This run uses the ASAP7 PDK with modified .lib files. The gates' delay, capacitance and power values were changed, so the results differ from those of the original ASAP7. The other PDK files (.lef, .gds, wire RC) are unchanged.

[config.mk]
export PLATFORM = asap7
export DESIGN_NAME = qspi_flash_reader_p
export DESIGN_NICKNAME = d
export VERILOG_FILES = /design/src/rtl/qspi_flash_reader_p.sv
export SDC_FILE = /design/constraint.sdc
export NUM_CORES = 1
export LEC_CHECK = 0
export BUFFER_PORTS_ARGS = -buffer_cell BUFx2_ASAP7_75t_R
export CORE_MARGIN = 2.5
export CORE_UTILIZATION = 50
export CORNER = TC
export CTS_BUF_LIST = BUFx2_ASAP7_75t_R
export DETAILED_ROUTE_END_ITERATION = 8
export PLACE_DENSITY_LB_ADDON = 0.15
export SETUP_SLACK_MARGIN = 40.0
export SLEW_MARGIN = 20
export SYNTH_ARGS = -nofsm -noshare
export SYNTH_HDL_FRONTEND = slang
export SYNTH_SLANG_ARGS = --single-unit
export TC_NLDM_LIB_FILES = /design/modified/asap7sc7p5t_AO_RVT_TT_nldm_211120.lib /design/modified/asap7sc7p5t_INVBUF_RVT_TT_nldm_220122.lib /design/modified/asap7sc7p5t_OA_RVT_TT_nldm_211120.lib /design/modified/asap7sc7p5t_SIMPLE_RVT_TT_nldm_211120.lib /design/modified/asap7sc7p5t_SEQ_RVT_TT_nldm_220123.lib
export TNS_END_PERCENT = 50
[constraint.sdc]
# times in ps, capacitances in fF
create_clock -name clk -period 405 [get_ports clk]
set_input_delay 81 -clock clk [delete_from_list [all_inputs] [get_ports clk]]
set_output_delay 81 -clock clk [all_outputs]
set_load 2 [all_outputs]
[src/rtl/qspi_flash_reader_p.sv]
// Quad I/O (0xEB) flash line reader with optional continuous-read (XIP) mode.
// Fetches one LINE_BYTES cache line per accepted request and holds it until the next done.
module qspi_flash_reader_p #(
    parameter int LINE_BYTES   = 16,
    parameter int DUMMY_CYCLES = 4,
    parameter int CLK_DIV      = 1,
    parameter int CE_HIGH      = 2
) (
    input  logic                    clk,
    input  logic                    rst,
    input  logic                    rd,
    input  logic [23:0]             addr,
    input  logic                    xip_en,
    output logic                    busy,
    output logic                    done,
    output logic [8*LINE_BYTES-1:0] line,
    output logic                    cont_active,
    output logic                    sck,
    output logic                    ce_n,
    input  logic [3:0]              din,
    output logic [3:0]              dout,
    output logic                    douten
);

    localparam int OFF_W      = $clog2(LINE_BYTES);
    localparam int DATA_START = 16 + DUMMY_CYCLES;
    localparam int END_IDX    = DATA_START + 2 * LINE_BYTES;
    localparam int IDX_W      = $clog2(END_IDX + 1);
    localparam int DIV_W      = (CLK_DIV > 1) ? $clog2(CLK_DIV) : 1;
    localparam int GAP_W      = (CE_HIGH > 1) ? $clog2(CE_HIGH) : 1;

    localparam logic [7:0]       CMD        = 8'hEB;
    localparam logic [IDX_W-1:0] LAST_IDX   = IDX_W'(END_IDX - 1);
    localparam logic [IDX_W-1:0] DATA_IDX   = IDX_W'(DATA_START);
    localparam logic [IDX_W-1:0] CONT_START = IDX_W'(8);
    localparam logic [DIV_W-1:0] DIV_MAX    = DIV_W'(CLK_DIV - 1);
    localparam logic [GAP_W-1:0] GAP_MAX    = GAP_W'(CE_HIGH - 1);

    typedef enum logic [1:0] {IDLE, XFER, GAP} state_t;

    state_t                  state, state_next;
    logic [IDX_W-1:0]        idx;
    logic [IDX_W-1:0]        start_idx;
    logic [DIV_W-1:0]        div_cnt;
    logic [GAP_W-1:0]        gap_cnt;
    logic [23:0]             addr_l;
    logic [23:0]             addr_aligned;
    logic                    xip_l;
    logic [8*LINE_BYTES-1:0] line_buf;
    logic [8*LINE_BYTES-1:0] line_swapped;
    logic                    accept, tick, rise, fall, last, data_cyc;
    logic                    addr_unused;

    // idx walks one unified phase list; continuous mode simply starts it past the command byte.
    function automatic logic [4:0] pad_drive(input logic [IDX_W-1:0] i,
                                             input logic [23:0] a, input logic x);
        int          n;
        logic [2:0]  bsel;
        logic [23:0] sh;
        n    = int'(i);
        bsel = 3'(7 - n);
        sh   = a >> (4 * (13 - n));
        if (n < 8)  return {4'b1110, CMD[bsel]};
        if (n < 14) return {1'b1, sh[3:0]};
        if (n < 16) return {1'b1, x ? ((n == 14) ? 4'hA : 4'h0) : 4'hF};
        return 5'b0_0000;
    endfunction

    assign addr_unused  = ^addr[OFF_W-1:0];
    assign addr_aligned = {addr[23:OFF_W], OFF_W'(0)};
    assign start_idx    = cont_active ? CONT_START : '0;
    assign accept       = (state == IDLE) && rd && !rst;
    assign tick         = (state == XFER) && (div_cnt == DIV_MAX);
    assign rise         = tick && !sck;
    assign fall         = tick && sck;
    assign last         = fall && (idx == LAST_IDX);
    assign data_cyc     = (idx >= DATA_IDX);
    assign busy         = (state != IDLE);

    // Nibbles are shifted in low-nibble-first per byte; swap back to high-nibble-first.
    always_comb begin
        line_swapped = '0;
        for (int i = 0; i < LINE_BYTES; i++)
            line_swapped[8*i +: 8] = {line_buf[8*i +: 4], line_buf[8*i+4 +: 4]};
    end

    always_ff @(posedge clk) begin
        if (rst) state <= IDLE;
        else     state <= state_next;
    end

    always_comb begin
        state_next = state;
        case (state)
            IDLE:    if (accept) state_next = XFER;
            XFER:    if (last) state_next = GAP;
            GAP:     if (gap_cnt == GAP_MAX) state_next = IDLE;
            default: state_next = IDLE;
        endcase
    end

    always_ff @(posedge clk) begin
        if (rst) begin
            sck         <= 1'b0;
            ce_n        <= 1'b1;
            done        <= 1'b0;
            cont_active <= 1'b0;
            douten      <= 1'b1;
            dout        <= 4'b1100;
            div_cnt     <= '0;
            idx         <= '0;
            gap_cnt     <= '0;
        end else begin
            done <= 1'b0;
            if (accept) begin
                ce_n             <= 1'b0;
                sck              <= 1'b0;
                div_cnt          <= '0;
                idx              <= start_idx;
                {douten, dout}   <= pad_drive(start_idx, addr_aligned, xip_en);
            end else if (state == XFER) begin
                div_cnt <= tick ? '0 : div_cnt + 1'b1;
                if (rise) sck <= 1'b1;
                if (fall) begin
                    sck <= 1'b0;
                    if (last) begin
                        ce_n           <= 1'b1;
                        done           <= 1'b1;
                        cont_active    <= xip_l;
                        {douten, dout} <= 5'b1_1100;
                        gap_cnt        <= '0;
                    end else begin
                        idx            <= idx + 1'b1;
                        {douten, dout} <= pad_drive(idx + 1'b1, addr_l, xip_l);
                    end
                end
            end else if (state == GAP) begin
                gap_cnt <= gap_cnt + 1'b1;
            end
        end
    end

    // Data path: latched request, capture buffer and the visible line.
    always_ff @(posedge clk) begin
        if (accept) begin
            addr_l <= addr_aligned;
            xip_l  <= xip_en;
        end
        if (rise && data_cyc) line_buf <= {din, line_buf[8*LINE_BYTES-1:4]};
        if (last && !rst) line <= line_swapped;
    end

endmodule

[asap7_excerpts/config.mk]
# From asap7/config.mk (excerpt)
# A value set with ?= is a default, which the design's own settings replace.
export DONT_USE_CELLS          = *x1p*_ASAP7* *xp*_ASAP7*
export DONT_USE_CELLS          += SDF* ICG*
export MIN_ROUTING_LAYER       ?= M2
export MIN_CLK_ROUTING_LAYER   ?= M4
export MAX_ROUTING_LAYER       ?= M7
[asap7_excerpts/tech.lef]
# From asap7/lef/asap7_tech_1x_201209.lef (excerpt)
LAYER M1
  TYPE ROUTING ;
  DIRECTION VERTICAL ;
  PITCH 0.036 ;
  WIDTH 0.018 ;
END M1
LAYER M2
  TYPE ROUTING ;
  DIRECTION HORIZONTAL ;
  WIDTH 0.018 ;
  PITCH 0.045 0.036 ;
END M2
LAYER M3
  TYPE ROUTING ;
  DIRECTION VERTICAL ;
  PITCH 0.036 ;
  WIDTH 0.018 ;
END M3
LAYER M4
  TYPE ROUTING ;
  DIRECTION HORIZONTAL ;
  PITCH 0.048 ;
  WIDTH 0.024 ;
END M4
LAYER M5
  TYPE ROUTING ;
  DIRECTION VERTICAL ;
  PITCH 0.048 ;
  WIDTH 0.024 ;
END M5
LAYER M6
  TYPE ROUTING ;
  DIRECTION HORIZONTAL ;
  PITCH 0.064 ;
  WIDTH 0.032 ;
END M6
LAYER M7
  TYPE ROUTING ;
  DIRECTION VERTICAL ;
  PITCH 0.064 ;
  WIDTH 0.032 ;
  TYPE ROUTING ;
  DIRECTION VERTICAL ;
END M7
# From asap7/lef/asap7sc7p5t_28_R_1x_220121a.lef (excerpt)
SITE asap7sc7p5t
  CLASS CORE ;
  SIZE 0.054 BY 0.270 ;
END asap7sc7p5t
[asap7_excerpts/setRC.tcl]
# From asap7/setRC.tcl (excerpt)
# kohm/um and fF/um, for estimates until the routed wires are extracted.
set_layer_rc -layer M2 -resistance 4.62311E-02 -capacitance 1.84542E-01
set_layer_rc -layer M3 -resistance 3.63251E-02 -capacitance 1.53955E-01
set_layer_rc -layer M4 -resistance 2.03083E-02 -capacitance 1.89434E-01
set_layer_rc -layer M5 -resistance 1.93005E-02 -capacitance 1.71593E-01
set_layer_rc -layer M6 -resistance 1.18619E-02 -capacitance 1.76146E-01
set_layer_rc -layer M7 -resistance 1.25311E-02 -capacitance 1.47030E-01
set_wire_rc -signal -resistance 3.23151E-02 -capacitance 1.73323E-01
set_wire_rc -clock -resistance 5.13971E-02 -capacitance 1.44549E-01
[asap7_excerpts/modified/cells.lib]
/* modified .lib (not the original values) */
/* An excerpt, not the whole library; the values are the modified ones that the flow read. It holds,
   for a selection of cell families, the type with the most total area after synthesis of run 1.
   Some cells of the worst setup path after synthesis of run 1 are included. Delay tables are given
   for some arcs of that path, cut to the rows and columns near its slews and loads. Of an arc's
   conditions, only those that set its delay on the path are kept. Further tables are examples, with
   their first few index points only. All files have the units and conditions of the first. Other
   cells, attributes and tables are omitted. */
/* /design/modified/asap7sc7p5t_AO_RVT_TT_nldm_211120.lib (modified) */
library (asap7sc7p5t_AO_RVT_TT_nldm_211120) {
  delay_model : table_lookup;
  capacitive_load_unit (1,ff);
  leakage_power_unit : "1pW";
  time_unit : "1ps";
  voltage_unit : "1V";
  input_threshold_pct_fall : 50;
  input_threshold_pct_rise : 50;
  nom_voltage : 0.7;
  output_threshold_pct_fall : 50;
  output_threshold_pct_rise : 50;
  slew_lower_threshold_pct_fall : 10;
  slew_lower_threshold_pct_rise : 10;
  slew_upper_threshold_pct_fall : 90;
  slew_upper_threshold_pct_rise : 90;
  lu_table_template (delay_template_7x7_x1) {
    variable_1 : input_net_transition;
    variable_2 : total_output_net_capacitance;
  }
  power_lut_template (power_template_7x7_x1) {
    variable_1 : input_transition_time;
    variable_2 : total_output_net_capacitance;
  }
  cell (AOI211x1_ASAP7_75t_R) {
    area : 0.17496;
    pin (Y) {
      direction : output;
      function : "(!A1 * !B * !C) + (!A2 * !B * !C)";
      max_capacitance : 46.08;
      timing () {
        related_pin : "B";
        timing_sense : negative_unate;
        timing_type : combinational;
        when : "(!A1 * A2 * !C)";
        cell_rise (delay_template_7x7_x1) {
          index_1 ("10, 20");
          index_2 ("0.72, 1.44");
          values ( \
            "14.0631, 18.2894", \
            "16.526, 20.7993" \
          );
        }
      }
    }
    pin (A1) {
      direction : input;
      capacitance : 0.739217;
      rise_capacitance : 0.732025;
      fall_capacitance : 0.739217;
    }
    pin (A2) {
      direction : input;
      capacitance : 0.814552;
      rise_capacitance : 0.800347;
      fall_capacitance : 0.814552;
    }
    pin (B) {
      direction : input;
      capacitance : 0.792605;
      rise_capacitance : 0.780267;
      fall_capacitance : 0.792605;
    }
    pin (C) {
      direction : input;
      capacitance : 0.867771;
      rise_capacitance : 0.867771;
      fall_capacitance : 0.867159;
    }
  }
  cell (AOI21x1_ASAP7_75t_R) {
    area : 0.11664;
    leakage_power () {
      value : 125.689;
    }
    pin (Y) {
      direction : output;
      function : "(!A1 * !B) + (!A2 * !B)";
      max_capacitance : 23.04;
      internal_power () {
        related_pin : "B";
        when : "(!A1 * !A2)";
        rise_power (power_template_7x7_x1) {
          index_1 ("5, 10");
          index_2 ("0.36, 0.72");
          values ( \
            "0.235901, 0.239572", \
            "0.230558, 0.235124" \
          );
        }
      }
    }
    pin (A1) {
      direction : input;
      capacitance : 1.00127;
      rise_capacitance : 0.988947;
      fall_capacitance : 1.00127;
    }
    pin (A2) {
      direction : input;
      capacitance : 0.86696;
      rise_capacitance : 0.86696;
      fall_capacitance : 0.866219;
    }
    pin (B) {
      direction : input;
      capacitance : 1.02093;
      rise_capacitance : 1.02093;
      fall_capacitance : 1.01916;
    }
  }
}
/* /design/modified/asap7sc7p5t_INVBUF_RVT_TT_nldm_220122.lib (modified) */
library (asap7sc7p5t_INVBUF_RVT_TT_nldm_211120) {
  lu_table_template (delay_template_7x7_x1) {
    variable_1 : input_net_transition;
    variable_2 : total_output_net_capacitance;
  }
  cell (BUFx12f_ASAP7_75t_R) {
    area : 0.26244;
    leakage_power () {
      value : 802.174;
    }
    pin (Y) {
      direction : output;
      function : "A";
      max_capacitance : 368.64;
    }
    pin (A) {
      direction : input;
      capacitance : 2.03831;
      rise_capacitance : 2.03831;
      fall_capacitance : 2.03703;
    }
  }
  cell (BUFx3_ASAP7_75t_R) {
    area : 0.08748;
    pin (Y) {
      direction : output;
      function : "A";
      max_capacitance : 92.16;
      timing () {
        related_pin : "A";
        timing_sense : positive_unate;
        timing_type : combinational;
        cell_rise (delay_template_7x7_x1) {
          index_1 ("20, 40, 80");
          index_2 ("5.76, 11.52");
          values ( \
            "28.309, 36.4993", \
            "33.946, 42.2394", \
            "41.536, 49.8358" \
          );
        }
      }
    }
    pin (A) {
      direction : input;
      capacitance : 0.547743;
      rise_capacitance : 0.547743;
      fall_capacitance : 0.547722;
    }
  }
  cell (INVx1_ASAP7_75t_R) {
    area : 0.04374;
    leakage_power () {
      value : 36.3227;
    }
    pin (Y) {
      direction : output;
      function : "!A";
      max_capacitance : 46.08;
      timing () {
        related_pin : "A";
        timing_sense : negative_unate;
        timing_type : combinational;
        cell_rise (delay_template_7x7_x1) {
          index_1 ("5, 10");
          index_2 ("0.72, 1.44");
          values ( \
            "5.04222, 7.18411", \
            "6.35053, 8.47961" \
          );
        }
      }
    }
    pin (A) {
      direction : input;
      capacitance : 0.675722;
      rise_capacitance : 0.675722;
      fall_capacitance : 0.675415;
    }
  }
}
/* /design/modified/asap7sc7p5t_OA_RVT_TT_nldm_211120.lib (modified) */
library (asap7sc7p5t_OA_RVT_TT_nldm_211120) {
  lu_table_template (delay_template_7x7_x1) {
    variable_1 : input_net_transition;
    variable_2 : total_output_net_capacitance;
  }
  power_lut_template (power_template_7x7_x1) {
    variable_1 : input_transition_time;
    variable_2 : total_output_net_capacitance;
  }
  cell (OA211x2_ASAP7_75t_R) {
    area : 0.11664;
    pin (Y) {
      direction : output;
      function : "(A1 * B * C) + (A2 * B * C)";
      max_capacitance : 92.16;
      timing () {
        related_pin : "B";
        timing_sense : positive_unate;
        timing_type : combinational;
        when : "(A1 * A2 * C)";
        cell_fall (delay_template_7x7_x1) {
          index_1 ("20, 40");
          index_2 ("1.44, 2.88");
          values ( \
            "34.5168, 37.9767", \
            "41.0459, 44.4601" \
          );
        }
      }
    }
    pin (A1) {
      direction : input;
      capacitance : 0.629639;
      rise_capacitance : 0.623229;
      fall_capacitance : 0.629639;
    }
    pin (A2) {
      direction : input;
      capacitance : 0.666811;
      rise_capacitance : 0.66648;
      fall_capacitance : 0.666811;
    }
    pin (B) {
      direction : input;
      capacitance : 0.508017;
      rise_capacitance : 0.508017;
      fall_capacitance : 0.499938;
    }
    pin (C) {
      direction : input;
      capacitance : 0.521746;
      rise_capacitance : 0.521746;
      fall_capacitance : 0.510654;
    }
  }
  cell (OA21x2_ASAP7_75t_R) {
    area : 0.10206;
    leakage_power () {
      value : 209.83;
    }
    pin (Y) {
      direction : output;
      function : "(A1 * B) + (A2 * B)";
      max_capacitance : 92.16;
      internal_power () {
        related_pin : "B";
        when : "(!A1 * A2)";
        rise_power (power_template_7x7_x1) {
          index_1 ("5, 10, 20");
          index_2 ("1.44, 2.88, 5.76");
          values ( \
            "0.178497, 0.187123, 0.195875", \
            "0.174692, 0.183058, 0.192033", \
            "0.170392, 0.174264, 0.184012" \
          );
        }
      }
    }
    pin (A1) {
      direction : input;
      capacitance : 0.715542;
      rise_capacitance : 0.705817;
      fall_capacitance : 0.715542;
    }
    pin (A2) {
      direction : input;
      capacitance : 0.754509;
      rise_capacitance : 0.753262;
      fall_capacitance : 0.754509;
    }
    pin (B) {
      direction : input;
      capacitance : 0.738724;
      rise_capacitance : 0.738724;
      fall_capacitance : 0.728993;
    }
  }
  cell (OAI21x1_ASAP7_75t_R) {
    area : 0.11664;
    pin (Y) {
      direction : output;
      function : "(!A1 * !A2) + (!B)";
      max_capacitance : 46.08;
      timing () {
        related_pin : "B";
        timing_sense : negative_unate;
        timing_type : combinational;
        when : "(!A1 * A2)";
        cell_fall (delay_template_7x7_x1) {
          index_1 ("10, 20, 40");
          index_2 ("1.44, 2.88, 5.76");
          values ( \
            "10.2189, 13.8475, 21.0046", \
            "12.9054, 16.6608, 23.7064", \
            "16.7214, 21.5538, 29.5707" \
          );
        }
      }
    }
    pin (A1) {
      direction : input;
      capacitance : 1.435;
      rise_capacitance : 1.435;
      fall_capacitance : 1.41519;
    }
    pin (A2) {
      direction : input;
      capacitance : 1.22872;
      rise_capacitance : 1.22872;
      fall_capacitance : 1.22862;
    }
    pin (B) {
      direction : input;
      capacitance : 1.61339;
      rise_capacitance : 1.61063;
      fall_capacitance : 1.61339;
    }
  }
}
/* /design/modified/asap7sc7p5t_SIMPLE_RVT_TT_nldm_211120.lib (modified) */
library (asap7sc7p5t_SIMPLE_RVT_TT_nldm_211120) {
  lu_table_template (delay_template_7x7_x1) {
    variable_1 : input_net_transition;
    variable_2 : total_output_net_capacitance;
  }
  cell (AND2x2_ASAP7_75t_R) {
    area : 0.08748;
    leakage_power () {
      value : 140.799;
    }
    pin (Y) {
      direction : output;
      function : "(A * B)";
      max_capacitance : 92.16;
      timing () {
        related_pin : "A";
        timing_sense : positive_unate;
        timing_type : combinational;
        cell_rise (delay_template_7x7_x1) {
          index_1 ("5, 10");
          index_2 ("1.44, 2.88");
          values ( \
            "18.6405, 22.0778", \
            "19.8025, 23.2294" \
          );
        }
      }
    }
    pin (A) {
      direction : input;
      capacitance : 0.492993;
      rise_capacitance : 0.492993;
      fall_capacitance : 0.479505;
    }
    pin (B) {
      direction : input;
      capacitance : 0.536848;
      rise_capacitance : 0.536546;
      fall_capacitance : 0.536848;
    }
  }
  cell (NAND2x1_ASAP7_75t_R) {
    area : 0.08748;
    leakage_power () {
      value : 74.8131;
    }
    pin (Y) {
      direction : output;
      function : "(!A) + (!B)";
      max_capacitance : 46.08;
    }
    pin (A) {
      direction : input;
      capacitance : 1.00999;
      rise_capacitance : 1.00999;
      fall_capacitance : 0.97305;
    }
    pin (B) {
      direction : input;
      capacitance : 1.01014;
      rise_capacitance : 1.00862;
      fall_capacitance : 1.01014;
    }
  }
  cell (NAND3x1_ASAP7_75t_R) {
    area : 0.16038;
    pin (Y) {
      direction : output;
      function : "(!A) + (!B) + (!C)";
      max_capacitance : 46.08;
      timing () {
        related_pin : "C";
        timing_sense : negative_unate;
        timing_type : combinational;
        cell_rise (delay_template_7x7_x1) {
          index_1 ("5, 10");
          index_2 ("1.44, 2.88, 5.76");
          values ( \
            "14.0534, 18.8185, 28.2099", \
            "15.4559, 20.2489, 29.6428" \
          );
        }
      }
    }
    pin (A) {
      direction : input;
      capacitance : 1.31945;
      rise_capacitance : 1.31834;
      fall_capacitance : 1.31945;
    }
    pin (B) {
      direction : input;
      capacitance : 1.28554;
      rise_capacitance : 1.28554;
      fall_capacitance : 1.23131;
    }
    pin (C) {
      direction : input;
      capacitance : 1.23216;
      rise_capacitance : 1.23216;
      fall_capacitance : 1.17282;
    }
  }
  cell (NOR2x1_ASAP7_75t_R) {
    area : 0.08748;
    leakage_power () {
      value : 80.4215;
    }
    pin (Y) {
      direction : output;
      function : "(!A * !B)";
      max_capacitance : 46.08;
      timing () {
        related_pin : "A";
        timing_sense : negative_unate;
        timing_type : combinational;
        cell_rise (delay_template_7x7_x1) {
          index_1 ("5, 10");
          index_2 ("0.72, 1.44");
          values ( \
            "8.07165, 10.5117", \
            "9.37932, 11.8386" \
          );
        }
      }
    }
    pin (A) {
      direction : input;
      capacitance : 0.931265;
      rise_capacitance : 0.896281;
      fall_capacitance : 0.931265;
    }
    pin (B) {
      direction : input;
      capacitance : 0.945977;
      rise_capacitance : 0.945977;
      fall_capacitance : 0.94368;
    }
  }
  cell (OR2x2_ASAP7_75t_R) {
    area : 0.08748;
    pin (Y) {
      direction : output;
      function : "(A) + (B)";
      max_capacitance : 92.16;
      timing () {
        related_pin : "B";
        timing_sense : positive_unate;
        timing_type : combinational;
        cell_rise (delay_template_7x7_x1) {
          index_1 ("20, 40");
          index_2 ("1.44, 2.88");
          values ( \
            "17.6579, 20.2494", \
            "21.9503, 24.5972" \
          );
        }
      }
    }
    pin (A) {
      direction : input;
      capacitance : 0.532053;
      rise_capacitance : 0.520231;
      fall_capacitance : 0.532053;
    }
    pin (B) {
      direction : input;
      capacitance : 0.546802;
      rise_capacitance : 0.546802;
      fall_capacitance : 0.545537;
    }
  }
  cell (OR3x1_ASAP7_75t_R) {
    area : 0.08748;
    leakage_power () {
      value : 88.9079;
    }
    pin (Y) {
      direction : output;
      function : "(A) + (B) + (C)";
      max_capacitance : 46.08;
    }
    pin (A) {
      direction : input;
      capacitance : 0.621084;
      rise_capacitance : 0.621084;
      fall_capacitance : 0.618883;
    }
    pin (B) {
      direction : input;
      capacitance : 0.580715;
      rise_capacitance : 0.56883;
      fall_capacitance : 0.580715;
    }
    pin (C) {
      direction : input;
      capacitance : 0.581015;
      rise_capacitance : 0.568022;
      fall_capacitance : 0.581015;
    }
  }
  cell (XNOR2x2_ASAP7_75t_R) {
    area : 0.16038;
    leakage_power () {
      value : 177.403;
    }
    pin (Y) {
      direction : output;
      function : "(A * B) + (!A * !B)";
      max_capacitance : 92.16;
      timing () {
        related_pin : "A";
        timing_sense : positive_unate;
        timing_type : combinational;
        when : "B";
        cell_rise (delay_template_7x7_x1) {
          index_1 ("5, 10");
          index_2 ("1.44, 2.88");
          values ( \
            "22.1207, 25.8538", \
            "23.287, 27.0197" \
          );
        }
      }
    }
    pin (A) {
      direction : input;
      capacitance : 1.19637;
      rise_capacitance : 1.19112;
      fall_capacitance : 1.19637;
    }
    pin (B) {
      direction : input;
      capacitance : 1.15663;
      rise_capacitance : 1.15663;
      fall_capacitance : 1.028;
    }
  }
}
/* /design/modified/asap7sc7p5t_SEQ_RVT_TT_nldm_220123.lib (modified) */
library (asap7sc7p5t_SEQ_RVT_TT_nldm_220123) {
  lu_table_template (delay_template_7x7) {
    variable_1 : input_net_transition;
    variable_2 : total_output_net_capacitance;
  }
  power_lut_template (passive_power_template_7x1) {
    variable_1 : input_transition_time;
  }
  cell (DFFHQNx1_ASAP7_75t_R) {
    area : 0.2916;
    leakage_power () {
      value : 160.816;
    }
    pin (QN) {
      direction : output;
      function : "IQN";
      max_capacitance : 46.08;
      timing () {
        related_pin : "CLK";
        timing_sense : non_unate;
        timing_type : rising_edge;
        cell_rise (delay_template_7x7) {
          index_1 ("5, 10, 20");
          index_2 ("0.72, 1.44");
          values ( \
            "35.1642, 38.8189", \
            "36.4585, 40.1173", \
            "38.9022, 42.562" \
          );
        }
      }
    }
    pin (CLK) {
      direction : input;
      capacitance : 0.450999;
      rise_capacitance : 0.450744;
      fall_capacitance : 0.450999;
      internal_power () {
        when : "(!D * !QN)";
        fall_power (passive_power_template_7x1) {
          index_1 ("5, 10");
          values ( \
            "0.499238, 0.496252" \
          );
        }
      }
    }
    pin (D) {
      direction : input;
      capacitance : 0.530881;
      rise_capacitance : 0.530881;
      fall_capacitance : 0.527921;
    }
    ff (IQN,IQNN) {
      clocked_on : "CLK";
      next_state : "!D";
    }
  }
}
Results with the modified .lib:
# Word level (Yosys, flattened, before mapping)
# Memories as Yosys holds them, arrays and structs flattened.
# Index checks and enable logic that the tools add are counted.
# Widths: inputs -> output; s select.
[totals]
mem_bits_ro = 16
ff_bits = 296
out_inout_bits = 138
memories = 2
inputBits = 32
wordCells = 154
[mem_list]
columns = ["name", "words", "word_bits", "rd", "rd_clocked_by_memory_dff", "wr", "line", "text"]
rows = [
  ["(name not given)", 8, 1, 1, 0, 0, "63", "if (n < 8) return {4'b1110, CMD[bsel]};"],
  ["(name not given)", 8, 1, 1, 0, 0, "63", ""],
]
[classes]
bitwise = 4
n_shift = 2
muxes = 80
n_eq_ne = 10
addsub = 7
order_cmp = 9
reduce_logical = 26
[ops]
columns = ["operator", "n"]
rows = [
  ["$shr 24x32->4", 2],
  ["$mux 5", 12],
  ["$mux 1", 51],
  ["$mux 4", 9],
  ["$mux 6", 4],
  ["$lt 6x4->1 const B", 2],
  ["$reduce_bool 2->1", 6],
  ["$ne 2x2->1 const B", 5],
  ["$reduce_and 3->1", 3],
  ["$logic_and 1x1->1", 8],
  ["$lt 3x4->1 const B", 2],
  ["$lt 4x4->1 const B", 2],
  ["$reduce_and 4->1", 2],
  ["$sub 4x6->7 const A", 1],
  ["$add 6x1->6 const B", 1],
  ["$eq 6x5->1 const B", 1],
  ["$eq 6x6->1 const B", 1],
  ["$ge 6x5->1 const B", 1],
  ["$lt 6x5->1 const B", 1],
  ["$mux 2", 3],
  ["$pmux 2 s3", 1],
  ["$sub 3x3->3 const A", 2],
  ["$lt 4x5->1 const B", 1],
  ["$sub 4x4->5 const A", 1],
  ["10 further kinds", 16],
]

# Depth between registers and ports, before layout
# Gate-level depths: netlist of run 1.
[logic_depth]
ltp_word = 29
depth_mapped = 9
mapped_depth_nobuf = 5

# Worst setup path after synthesis of run 1
# OpenSTA, ideal clock, no wires.
[synth_timing]
kind = "input -> register"
startpoint = "input rd"
endpoint = "register idx[3]"
setup_ps = 15.6
slack_ps = 154.8
t_required_ps = 389.4
n_path_buf = 2
path_stages = 7
arrival_ps = 234.7
cell_sequence = "NAND3x1 BUFx3 OR2x2 BUFx4f OAI21x1 OA211x2 AOI211x1"
[synth_between]
elab_chain_len = 4
elab_cells_between_ends = 7
cone_classes = "eq/ne (1); mux (1); reduce/logical (5)"
[synth_lines]
columns = ["item", "line", "text"]
rows = [
  ["start: declaration", "11", "input logic rd,"],
  ["$logic_and 1x1->1 (*) (2 in series)", "72", "assign accept = (state == IDLE) && rd && !rst;"],
  ["$ne 2x2->1 (no line) or $reduce_bool 2->1 (tied branches)", "n/a", ""],
  ["$reduce_and 3->1 (no line)", "n/a", ""],
  ["end signal: assignment", "119", "idx <= start_idx;"],
  ["end signal: assignment", "133", "idx <= idx + 1'b1;"],
  ["end: declaration", "42", "logic [IDX_W-1:0] idx;"],
]
# Every way passes the cells marked *; elsewhere a longest branch is shown, timed or not.
# A chain may end at the register's enable or synchronous reset.

# Final worst setup path of run 1
[layout_timing]
startpoint = "register state[0]"
endpoint = "register line[87]"
[layout_between]
elab_chain_len = 5
[layout_lines]
columns = ["item", "line", "text"]
rows = [
  ["start: declaration", "41", "state_t state, state_next;"],
  ["start signal: assignment", "89", "else state <= state_next;"],
  ["$eq 2x1->1", "73", "assign tick = (state == XFER) && (div_cnt == DIV_MAX);"],
  ["$logic_and 1x1->1", "73", ""],
  ["$logic_and 1x1->1", "75", "assign fall = tick && sck;"],
  ["$logic_and 1x1->1", "76", "assign last = fall && (idx == LAST_IDX);"],
  ["$logic_and 1x1->1", "150", "if (last && !rst) line <= line_swapped;"],
  ["end signal: assignment", "150", ""],
  ["end: declaration", "16", "output logic [8*LINE_BYTES-1:0] line,"],
]
# No other way between the ends.

# Cells and area after synthesis of run 1, for the excerpt's cell types
[synth_cell_usage]
columns = ["lib_cell", "n", "area_um2"]
rows = [
  ["DFFHQNx1", 296, 86.314],
  ["AOI21x1", 132, 15.396],
  ["OA21x2", 139, 14.186],
  ["AND2x2", 142, 12.422],
  ["NAND2x1", 138, 12.072],
  ["INVx1", 153, 6.692],
  ["BUFx12f", 23, 6.036],
  ["NOR2x1", 25, 2.187],
  ["BUFx3", 18, 1.575],
  ["OR3x1", 8, 0.700],
  ["XNOR2x2", 4, 0.642],
  ["OA211x2", 5, 0.583],
  ["OAI21x1", 3, 0.350],
  ["OR2x2", 4, 0.350],
  ["NAND3x1", 2, 0.321],
  ["AOI211x1", 1, 0.175],
  ["types not in the excerpt (19)", 112, 11.460],
  ["all cells", 1205, 171.461],
]

# Cell delays on the worst setup path before layout of run 1
# OpenSTA, ideal clock, no wires.
[synth_path_start]
kind = "input -> register"
input_arrival_ps = 81.0
[synth_path_arcs]
columns = ["lib_cell", "arc", "edges", "input_transition_ps", "load_cap_fF", "arc_delay_ps"]
rows = [
  ["NAND3x1", "C to Y", "fall to rise", 0.0, 1.49, 12.8],
  ["BUFx3", "A to Y", "rise to rise", 20.8, 7.36, 30.8],
  ["OR2x2", "B to Y", "rise to rise", 27.0, 2.42, 20.9],
  ["BUFx4f", "A to Y", "rise to rise", 11.8, 7.93, 25.6],
  ["OAI21x1", "B to Y", "rise to fall", 22.5, 2.73, 16.9],
  ["OA211x2", "B to Y", "fall to fall", 21.1, 0.79, 33.3],
  ["AOI211x1", "B to Y", "fall to rise", 11.5, 0.53, 13.3],
]
[synth_capture]
arrival_ps = 234.7
t_required_ps = 389.4
slack_ps = 154.8

Results with the modified .lib:
==> summary.md, run 1 <==
| Metric | Value |
|---|---|
| Setup crit end kind | `flop` |
| Final Slew Violations | `0` |
| Routed length on M2 | `1.25 mm` |
| Syn Inst Count | `1,205` |
| Ratio of cells with drive above 1 in the final layout | `between 40 and 50%` |
| Hold Violations, Final | `0` |
| Drt drc | `0` |
| Fin worst setup slack | `107 ps` |
| Setup slack, reg-to-reg | `107 ps` |
| VDD IR max | `1980 uV` |
| I/O pin cnt | `170` |
| Post-DR wirelength/cell | `1.89 um` |
| F_max | `between 3000 and 4000 MHz` |
| FF+latch count, synth | `296` |
| First-pass GRT wire length | `4.76 mm` |
| Avg Synthesized Cell Area | `0.142 um^2` |
| Initial DRC Count | `229` |
| Num rows | `67` |
| Die ar. | `553 um^2` |
| Highest routed layer | `M5` |
| Crit Path Max Fanout | `26` |
| Worst Skew | `roughly 11 ps` |
| Kind of critical path | `flop to flop` |
| Area share of the leading cell type in the synthesized netlist | `about half` |
| Critical path required time | `between 400 and 500 ps` |
| M3 wire length | `roughly 1.3 mm` |
| Reg2reg start | `state[0]` |
| Area contributors post-synth | `DFFHQNx1 (50%), AOI21x1 (9.0%), OA21x2 (8.3%)` |
| DR WL M4 | `342 um` |
| GRT Total Usage | `under 10%` |
| Slew headroom | `61.1%` |
| Register area share after synthesis | `50.3%` |
| Max-Cap Viols | `0` |
| R2R Path End | `line[87]` |
| Syn Nets | `1,237` |
| First-pass DRT Iterations | `3` |
| Worst Max-Slew Pin Slew | `124 ps` |
| DP Wirelength | `2.11 mm` |
| DRT antenna net count | `0` |
| Status | `finished, final reports clean` |
| Initial core utilization | `51.3%` |
| CP arrival | `roughly 400 ps` |
| # resized after CTS | `0` |
| Vias per cell | `about 6.3` |
| Distinct cell type count of the synthesized netlist | `35` |
| Post-synth top area cell | `DFFHQNx1` |
| CTS tree | `done` |
| Vias in the first global route | `9,377` |
| RSZ-0062 raised after global routing | `no` |
| Synth warn | `1` |
| Final RePlAce weighted congestion | `0.535` |
| Fillers | `1,766` |
| Area grow syn2layout | `11.0%` |
| Largest net degree at the start of global routing | `between 70 and 80` |
| Chip Width | `~24 um` |
| H-tree levels | `2` |
| Die Y | `23.5 um` |
| Ant. Diodes | `0` |
| Register-to-Register Path Depth | `6` |
| Async set-or-reset flop fraction in the synthesized netlist | `0%` |
| Root Driver | `BUFx2` |
| PortBufs | `165` |
| Worst Setup SP | `state[0]` |
| Detailed-route via count | `between 10k and 15k` |
| Setup crit end | `line[87]` |
| Max clock buf depth | `3` |
| Nets | `between 1k and 1.5k` |
| Ys flop type | `DFFHQNx1` |
| Fin crit share | `between 70 and 80%` |
| HP Class | `input pin to flop` |
| Min Tclk post-route | `between 200 and 300 ps` |
| Post-Route WL | `just over 3 mm` |
| Clock latency on the worst-skew pair | `109 ps` |
| LEAKAGE | `0.177 uW` |
| Core Region | `approximately 330 um^2` |
| Fin util | `57.0%` |
| Setup TNS Final | `0 ps` |
| Startpoint Class | `flop` |
| GR Overflow Total | `0` |
| Post-synthesis cell area | `171 um^2` |
| PwrDens | `approximately 7400 nW/um^2` |
| Reg clk slew, reported paths | `between 20 and 30 ps` |
| Final setup fails | `0` |
| Clock Sinks | `296` |
| Post-place setup slack | `113 ps` |
| CTS Buf Count | `between 50 and 60` |
==> through the flow <==
stage          instances  hold slack (ps)  area (um^2)  total power [uW]
6_report            1604             28.4          190              1410
4_1_cts             1578             1.34          188              1420
3_5_place_dp        1455             42.7          180               859
5_1_grt             1604             9.16          190              1460
3_3_place_gp        1455             42.3          180               859
2_1_floorplan       1205             41.4          171               849
==> cell type report <==
class	instances	area, um^2	area share (%)
sequential	296	86.3	45.4
multi-input combinational	677	67.6	35.5
timing repair buffer	241	18.6	9.79
inverter	154	6.75	3.55
clock buffer	91	6.63	3.49
tap	134	3.91	2.05
clock inverter	11	0.510	0.268
==> state kept, by name (all words and copies together), names as in the netlist <==
signal and flops:
sck 1, cont_active 1, gap_cnt 1, addr_l 20
line 128, idx 6, line_buf 128, done 1
state 2, div_cnt 1, douten 1, ce_n 1
xip_l 1, dout 4
==> worst min path at each step <==
| stage | from | end | cells after the start |
|---|---|---|---|
| 5_1_grt | addr[9] | addr_l[9] | 4 |
| 6_report | rd | div_cnt | 5 |
| 2_1_floorplan | line_buf[2] | line_buf[2] | 1 |
| 3_3_place_gp | line_buf[1] | line_buf[1] | 1 |
| 4_1_cts | addr[9] | addr_l[9] | 3 |
| 3_5_place_dp | line_buf[2] | line_buf[2] | 1 |
==> critical path: stages, from the launching register on <==
cell      delay (ps)
DFFHQNx1          58
INVx2             12
AND4x2            48
AND3x1            55
BUFx6f            36
BUFx6f            35
OA21x2            26
==> where the power goes <==
| part | switching [uW] | internal (uW) | total [uW] |
|---|---|---|---|
| combinational | 24.6 | 37.6 | 62.3 |
| sequential | 11.1 | 763 | 774 |
| clock | 295 | 281 | 576 |
==> cells in the final DEF (no fill, tap or decap), drive strengths merged, types with 2 or more instances in the layout <==
cell type	n
NAND2	138
AND2	142
OAI21	3
OR5	2
INV	165
OR4	5
AO221	4
AND3	8
AO211	4
DFFHQN	296
AND4	3
NOR2	25
OA21	139
OR2	4
OR3	8
BUF	332
XNOR2	4
OAI22	4
OA211	5
AOI21	132
NAND3	3
AO21	38
==> logic make-up (layout without fill, tap and decap cells) <==
kind of cell           after synthesis  count (layout)  share of synthesized area [%]
buffers and inverters              232             497                           10.3
AND/OR/NAND/NOR                    340             340                           17.7
flip-flops                         296             296                           50.3
XOR/XNOR                             5               5                          0.468
AO/OA/AOI/OAI                      332             332                           21.2
==> layer usage <==
metal | up-vias | track usage, %
M7 | - | 0
M6 | 0 | 0
M5 | 0 | 2.34
M4 | 137 | 4.12
M3 | 380 | 11.4
M2 | 5241 | 14.1
M1 | 4267 | -
==> Yosys cell counts (2+ instances only) <==
library cell	instances
OR2x2	4
OA21x2	139
BUFx6f	6
AOI21x1	132
NAND2x1	138
AO21x1	38
NOR2x1	25
OA211x2	5
OR3x1	8
INVx1	153
OR4x1	5
AND4x1	2
XNOR2x2	4
AO211x2	4
AND2x2	142
BUFx3	18
OAI21x1	3
NAND3x1	2
OAI22x1	4
BUFx12f	23
AO221x1	4
AND3x1	8
OR5x1	2
DFFHQNx1	296
BUFx2	29
BUFx4f	2
==> repair_timing <==
action | 4_1_cts | 5_1_grt
hold buffers | 21 | 26
hold endpoints to repair | 21 | 27
setup buffers | 0 | 0
(Power assumes the default switching activity.)
==> run 2: changes to the inputs <==
==> constraint.sdc (replaced) <==
# times in ps, capacitances in fF
create_clock -name clk -period 290 [get_ports clk]
set_input_delay 58 -clock clk [delete_from_list [all_inputs] [get_ports clk]]
set_output_delay 58 -clock clk [all_outputs]
set_load 2 [all_outputs]
Results with the modified .lib:
==> run 2 against run 1 <==
Hold slack worse by 13 ps. Die area is the same. Count of clock-buffer cells in the layout is 13 lower. Flip-flop and latch count unchanged. Setup slack got worse by 82 ps. Critical path type unchanged. Highest routed layer unchanged. Critical endpoint is now line[94].
==> summary.md, run 2 (synthesized netlist as in run 1, its figures left out) <==
| Metric | Value |
|---|---|
| Levels on crit path | `7` |
| Slew headroom | `65.1%` |
| RSZ-0062 raised after global routing | `yes` |
| Setup crit end kind | `flop` |
| Initial core utilization | `51.3%` |
| Max-Cap Viols | `0` |
| First-pass DRT Iterations | `4` |
| Crit Path Max Fanout | `23` |
| Post-Route WL | `~3.2 mm` |
| Worst path slowest cell | `BUFx4` |
| CP arrival | `359 ps` |
| Vias in the first global route | `9,778` |
| Setup crit end | `line[94]` |
| Commonest non-fill, non-tap cell in the layout | `DFFHQNx1` |
| Die Y | `23.5 um` |
| Worst-path cell chain | `BUFx3 -> INVx2 -> AND4x2 -> AND3x4 -> BUFx12f -> BUFx4 -> OA21x2` |
| Hold Violations, Final | `0` |
| Clock Sinks | `a little under 300` |
| Post-route non-filler standard cell count | `1,690` |
| Placed Area | `181 um^2` |
| First-pass GRT wire length | `4.92 mm` |
| LEAKAGE | `0.213 uW` |
| Critical path buffers and inverters | `4` |
| VDD IR max | `around 3200 uV` |
| CTS Buf Count | `54` |
| Status | `finished, final reports clean` |
| PwrDens | `9410 nW/um^2` |
| Design area | `204 um^2` |
| Routing usage on M4 | `3.75%` |
| R2R Path End | `line[94]` |
| I/O pin cnt | `170` |
| Fin util | `61.0%` |
| Fin crit share | `91.5%` |
| H-tree levels | `2` |
| Startpoint Class | `flop` |
| Drt drc | `0` |
| Worst Max-Slew Pin Slew | `112 ps` |
| Chip Width | `23.5 um` |
| Detailed-route via count | `between 10k and 15k` |
| Post-DR wirelength/cell | `about 1.9 um` |
| PortBufs | `165` |
| Grt M3 use | `about an eighth` |
| Final RePlAce weighted congestion | `0.547` |
| Fillers | `1,698` |
| Critical path required time | `384 ps` |
| Top Family by Delay on Critical Path | `buffers and inverters` |
| GRT Total Usage | `6.67%` |
| HP Class | `input pin to flop` |
| Placed cell count | `between 1k and 1.5k` |
| Num rows | `67` |
| Kind of critical path | `flop to flop` |
| Clock latency on the worst-skew pair | `between 100 and 150 ps` |
| Vias per cell | `6.21` |
| Final Slew Violations | `0` |
| F_max | `3770 MHz` |
| DRT antenna net count | `0` |
| DP Wirelength | `2.17 mm` |
| Area grow syn2layout | `18.8%` |
| GR Overflow Total | `0` |
| Initial DRC Count | `148` |
| Hold WS | `15.3 ps` |
| Min Tclk post-route | `roughly 270 ps` |
| Max clock buf depth | `3` |
| Final setup fails | `0` |
| Reg clk slew, reported paths | `23 ps` |
| M2 GRT Util | `between 10% and 20%` |
| CTS tree | `done` |
| Worst Skew | `11.9 ps` |
| Setup TNS Final | `0 ps` |
| Commonest cells after routing, fill and taps aside | `DFFHQNx1 (296), BUFx2 (247), INVx1 (155)` |
| Worst Setup SP | `state[0]` |
| Largest net degree at the start of global routing | `~80` |
| Nets | `1,557` |
| Core Region | `334 um^2` |
| Grt peak-use layer | `M2` |
| Die ar. | `553 um^2` |
| Reg2reg start | `state[0]` |
| Register-to-Register Path Depth | `7` |
| Root Driver | `BUFx2` |
| Ratio of cells with drive above 1 in the final layout | `47.0%` |
| Largest regs | `line: 128 flops, line_buf: 128 flops, addr_l: 20 flops` |
| Ant. Diodes | `0` |
| Max incr delay on CP | `47 ps` |
| Setup slack, reg-to-reg | `25 ps` |
## run 2: changes by cell type in the layout (fill, tap and decap cells not counted), moves of 2 or more
| cell | change |
|---|---|
| BUFx6f | +38 |
| BUFx12f | +14 |
| BUFx3 | +89 |
| INVx2 | +6 |
| BUFx4 | +2 |
| INVx1 | -8 |
| BUFx2 | -56 |
## run 2: area by class of cell
cell class                      count  area, um^2  share of cell area (%)
Sequential cell                   296        86.3                    42.4
Multi-Input combinational cell    677        67.8                    33.3
Timing Repair Buffer              342        32.8                    16.1
Inverter                          154        6.84                    3.36
Clock buffer                       78        5.69                    2.79
Tap cell                          134        3.91                    1.92
Clock inverter                      9       0.437                   0.215
## run 2: worst register-to-register path, stage by stage, from the launching register on
cell	delay (ps)
DFFHQNx1	43
BUFx3	23
INVx2	7
AND4x2	36
AND3x4	33
BUFx12f	25
BUFx4	65
OA21x2	21
## run 2: routing by layer
layer,vias to the layer above,wire (um)
M7,-,0
M6,0,0
M5,0,128
M4,147,327
M3,381,1440
M2,5519,1290
M1,4453,-
## run 2: how the worst min path moves through the flow
stage / from / endpoint / slack, ps / cells after the start
2_1_floorplan: line_buf[2] / line_buf[2] / 41 / 1
3_3_place_gp: line_buf[2] / line_buf[2] / 42 / 1
3_5_place_dp: line_buf[0] / line_buf[0] / 43 / 1
4_1_cts: addr[6] / addr_l[6] / 1 / 4
5_1_grt: addr[20] / addr_l[20] / -0.5 / 4
6_report: addr[20] / addr_l[20] / 15 / 4
## run 2: through the flow
step	power [uW]	worst slack, ps
3_3_place_gp	1200	37.6
4_1_cts	1920	24.5
3_5_place_dp	1200	36.6
6_report	1920	24.7
5_1_grt	1980	11.5
2_1_floorplan	1190	53.2
## run 2: what timing repair did
item                                    CTS  global route
hold buffers                             54            17
setup buffers                             6            53
endpoints found under the setup margin   48           358
gates cloned                              0             5
pin swaps                                 0             1
gates resized for setup                  17           132
endpoints found under the hold margin    39            18
## run 2: power by group
| group | internal [uW] | switching [uW] |
|---|---|---|
| logic | 60.8 | 37.8 |
| registers | 1070 | 14.3 |
| clock network | 338 | 400 |
==> run 3: changes to the inputs <==
==> constraint.sdc (replaced) <==
# times in ps, capacitances in fF
create_clock -name clk -period 290 [get_ports clk]
set_input_delay 43.5 -clock clk [delete_from_list [all_inputs] [get_ports clk]]
set_output_delay 43.5 -clock clk [all_outputs]
set_load 2 [all_outputs]
Results with the modified .lib:
==> run 3 against run 2 <==
First-iteration DRC count up 28%. Total power increased by 0.67%. Sequential power about the same. Routed wire length is 3.0% lower. Global-route usage hardly changed. Die area unchanged. Via count shrank 2.3%. Cell count is 3.3% lower. Clock power increased by 1%. Register-to-register slack got worse by 4 ps. Count of clock-buffer cells in the layout is 4 higher. Clock skew down 0.99 ps.
==> summary.md, run 3 (synthesized netlist as in run 1, its figures left out) <==
| Metric | Value |
|---|---|
| Status | `finished, final reports clean` |
| Setup TNS Final | `0 ps` |
| Initial core utilization | `51.3%` |
| Final Slew Violations | `0` |
| Num rows | `67` |
| Min Tclk post-route | `269 ps` |
| Final setup fails | `0` |
| CTS tree | `done` |
| DRT antenna net count | `0` |
| Slew headroom | `about 56%` |
| Final RePlAce weighted congestion | `0.543` |
| RSZ-0062 raised after global routing | `yes` |
| First-pass DRT Iterations | `4` |
| Nets | `1,502` |
| Hold Violations, Final | `0` |
| Worst Skew | `around 11 ps` |
| Reg clk slew, reported paths | `23 ps` |
| Drt drc | `0` |
| CP arrival | `~360 ps` |
| Worst Max-Slew Pin Slew | `~140 ps` |
| Kind of critical path | `flop to flop` |
| Ratio of cells with drive above 1 in the final layout | `about 45%` |
| GR Overflow Total | `0` |
| Clock latency on the worst-skew pair | `104 ps` |
| Largest net degree at the start of global routing | `79` |
| Die ar. | `roughly 550 um^2` |
| Initial DRC Count | `189` |
| DP Wirelength | `2.19 mm` |
| Chip Width | `23.5 um` |
| Post-DR wirelength/cell | `1.89 um` |
| Setup slack, reg-to-reg | `~21 ps` |
| HP Class | `input pin to flop` |
| Post-Route WL | `3.09 mm` |
| Vias per cell | `6.28` |
| Area grow syn2layout | `13.4%` |
| Commonest cells after routing, fill and taps aside | `BUFx2 (320), DFFHQNx1 (296), INVx1 (157)` |
| Design area | `195 um^2` |
| Critical path required time | `roughly 380 ps` |
| I/O pin cnt | `170` |
| PortBufs | `165` |
| Startpoint Class | `flop` |
| Max clock buf depth | `3` |
| GRT Total Usage | `between 6 and 7%` |
| Crit Path Max Fanout | `78` |
| Vias in the first global route | `9,980` |
| Fin crit share | `92.7%` |
| Largest regs | `line: 128 flops, line_buf: 128 flops, addr_l: 20 flops` |
| VDD IR max | `2560 uV` |
| Commonest non-fill, non-tap cell in the layout | `BUFx2` |
| CTS Buf Count | `between 50 and 60` |
| PwrDens | `roughly 10000 nW/um^2` |
| Setup crit end kind | `flop` |
| First-pass GRT wire length | `4.99 mm` |
| F_max | `~3700 MHz` |
| Ant. Diodes | `0` |
| Die Y | `23.5 um` |
| Core Region | `334 um^2` |
| Placed Area | `181 um^2` |
| LEAKAGE | `~0.19 uW` |
| Root Driver | `BUFx2` |
| Max-Cap Viols | `0` |
| H-tree levels | `2` |
| Clock Sinks | `296` |
| Fillers | `1,772` |
| Detailed-route via count | `10.3k` |
-- run 3: worst paths after layout --
path | from | end | cells past startpoint
setup / recovery | idx[4] | line_buf[70] | 7
hold / removal | rst | div_cnt | 5
setup reg to reg | idx[4] | line_buf[70] | 7
hold reg to reg | line_buf[1] | line_buf[1] | 1
-- run 3: report_power, final --
part / internal [uW] / total, uW / switching (uW)
Sequential: 1070 / 1080 / 14.5
Combinational: 62.8 / 101 / 38.0
Clock: 353 / 747 / 395
-- run 3: cell type report --
| cell class | instances | area [um^2] | share of cell area (%) |
|---|---|---|---|
| multi-input cells | 677 | 67.9 | 34.9 |
| repair buffers | 285 | 23.4 | 12.0 |
| well taps | 134 | 3.91 | 2.01 |
| clock buffers | 82 | 5.98 | 3.07 |
| flip-flops and latches | 296 | 86.3 | 44.4 |
| inverters | 154 | 6.75 | 3.47 |
| clock inverters | 6 | 0.321 | 0.165 |
-- run 3: metal layers --
layer,GRT usage [%],up-vias,routed length [um],share of wire (%)
M2,14.5,5390,1260,41
M4,3.58,145,312,10
M6,0,0,0,0
M7,0,-,0,0
M5,1.96,0,123,4.0
M3,12.8,380,1390,45
M1,-,4343,-,-
-- run 3: repair_timing --
| action | 4_1_cts | 5_1_grt |
|---|---|---|
| gates resized for setup | 6 | 21 |
| endpoints found under the setup margin | 46 | 152 |
| setup buffers | 1 | 2 |
| gates cloned | 0 | 2 |
| hold buffers | 74 | 0 |
| endpoints found under the hold margin | 42 | 0 |
-- run 3: stage by stage --
step	total power (uW)	util, %	hold WS, ps	setup slack (ps)	cells
finish	1930	58.2	14.2	21.1	1634
global route	2000	58.2	0.159	22.5	1634
CTS	1940	57.8	5.51	36.8	1630
detailed placement	1200	54.2	42.7	39.2	1467
global placement	1200	54.2	42.5	41.7	1467
floorplan	1190	-	41.4	53.2	1205
-- run 3: critical path, stage by stage, from the launching register on --
cell and delay [ps]:
DFFHQNx1 43, BUFx3 27, AO21x1 18, AND2x2 20
NOR2x1 13, BUFx10 33, AND2x2 46, AOI21x1 12
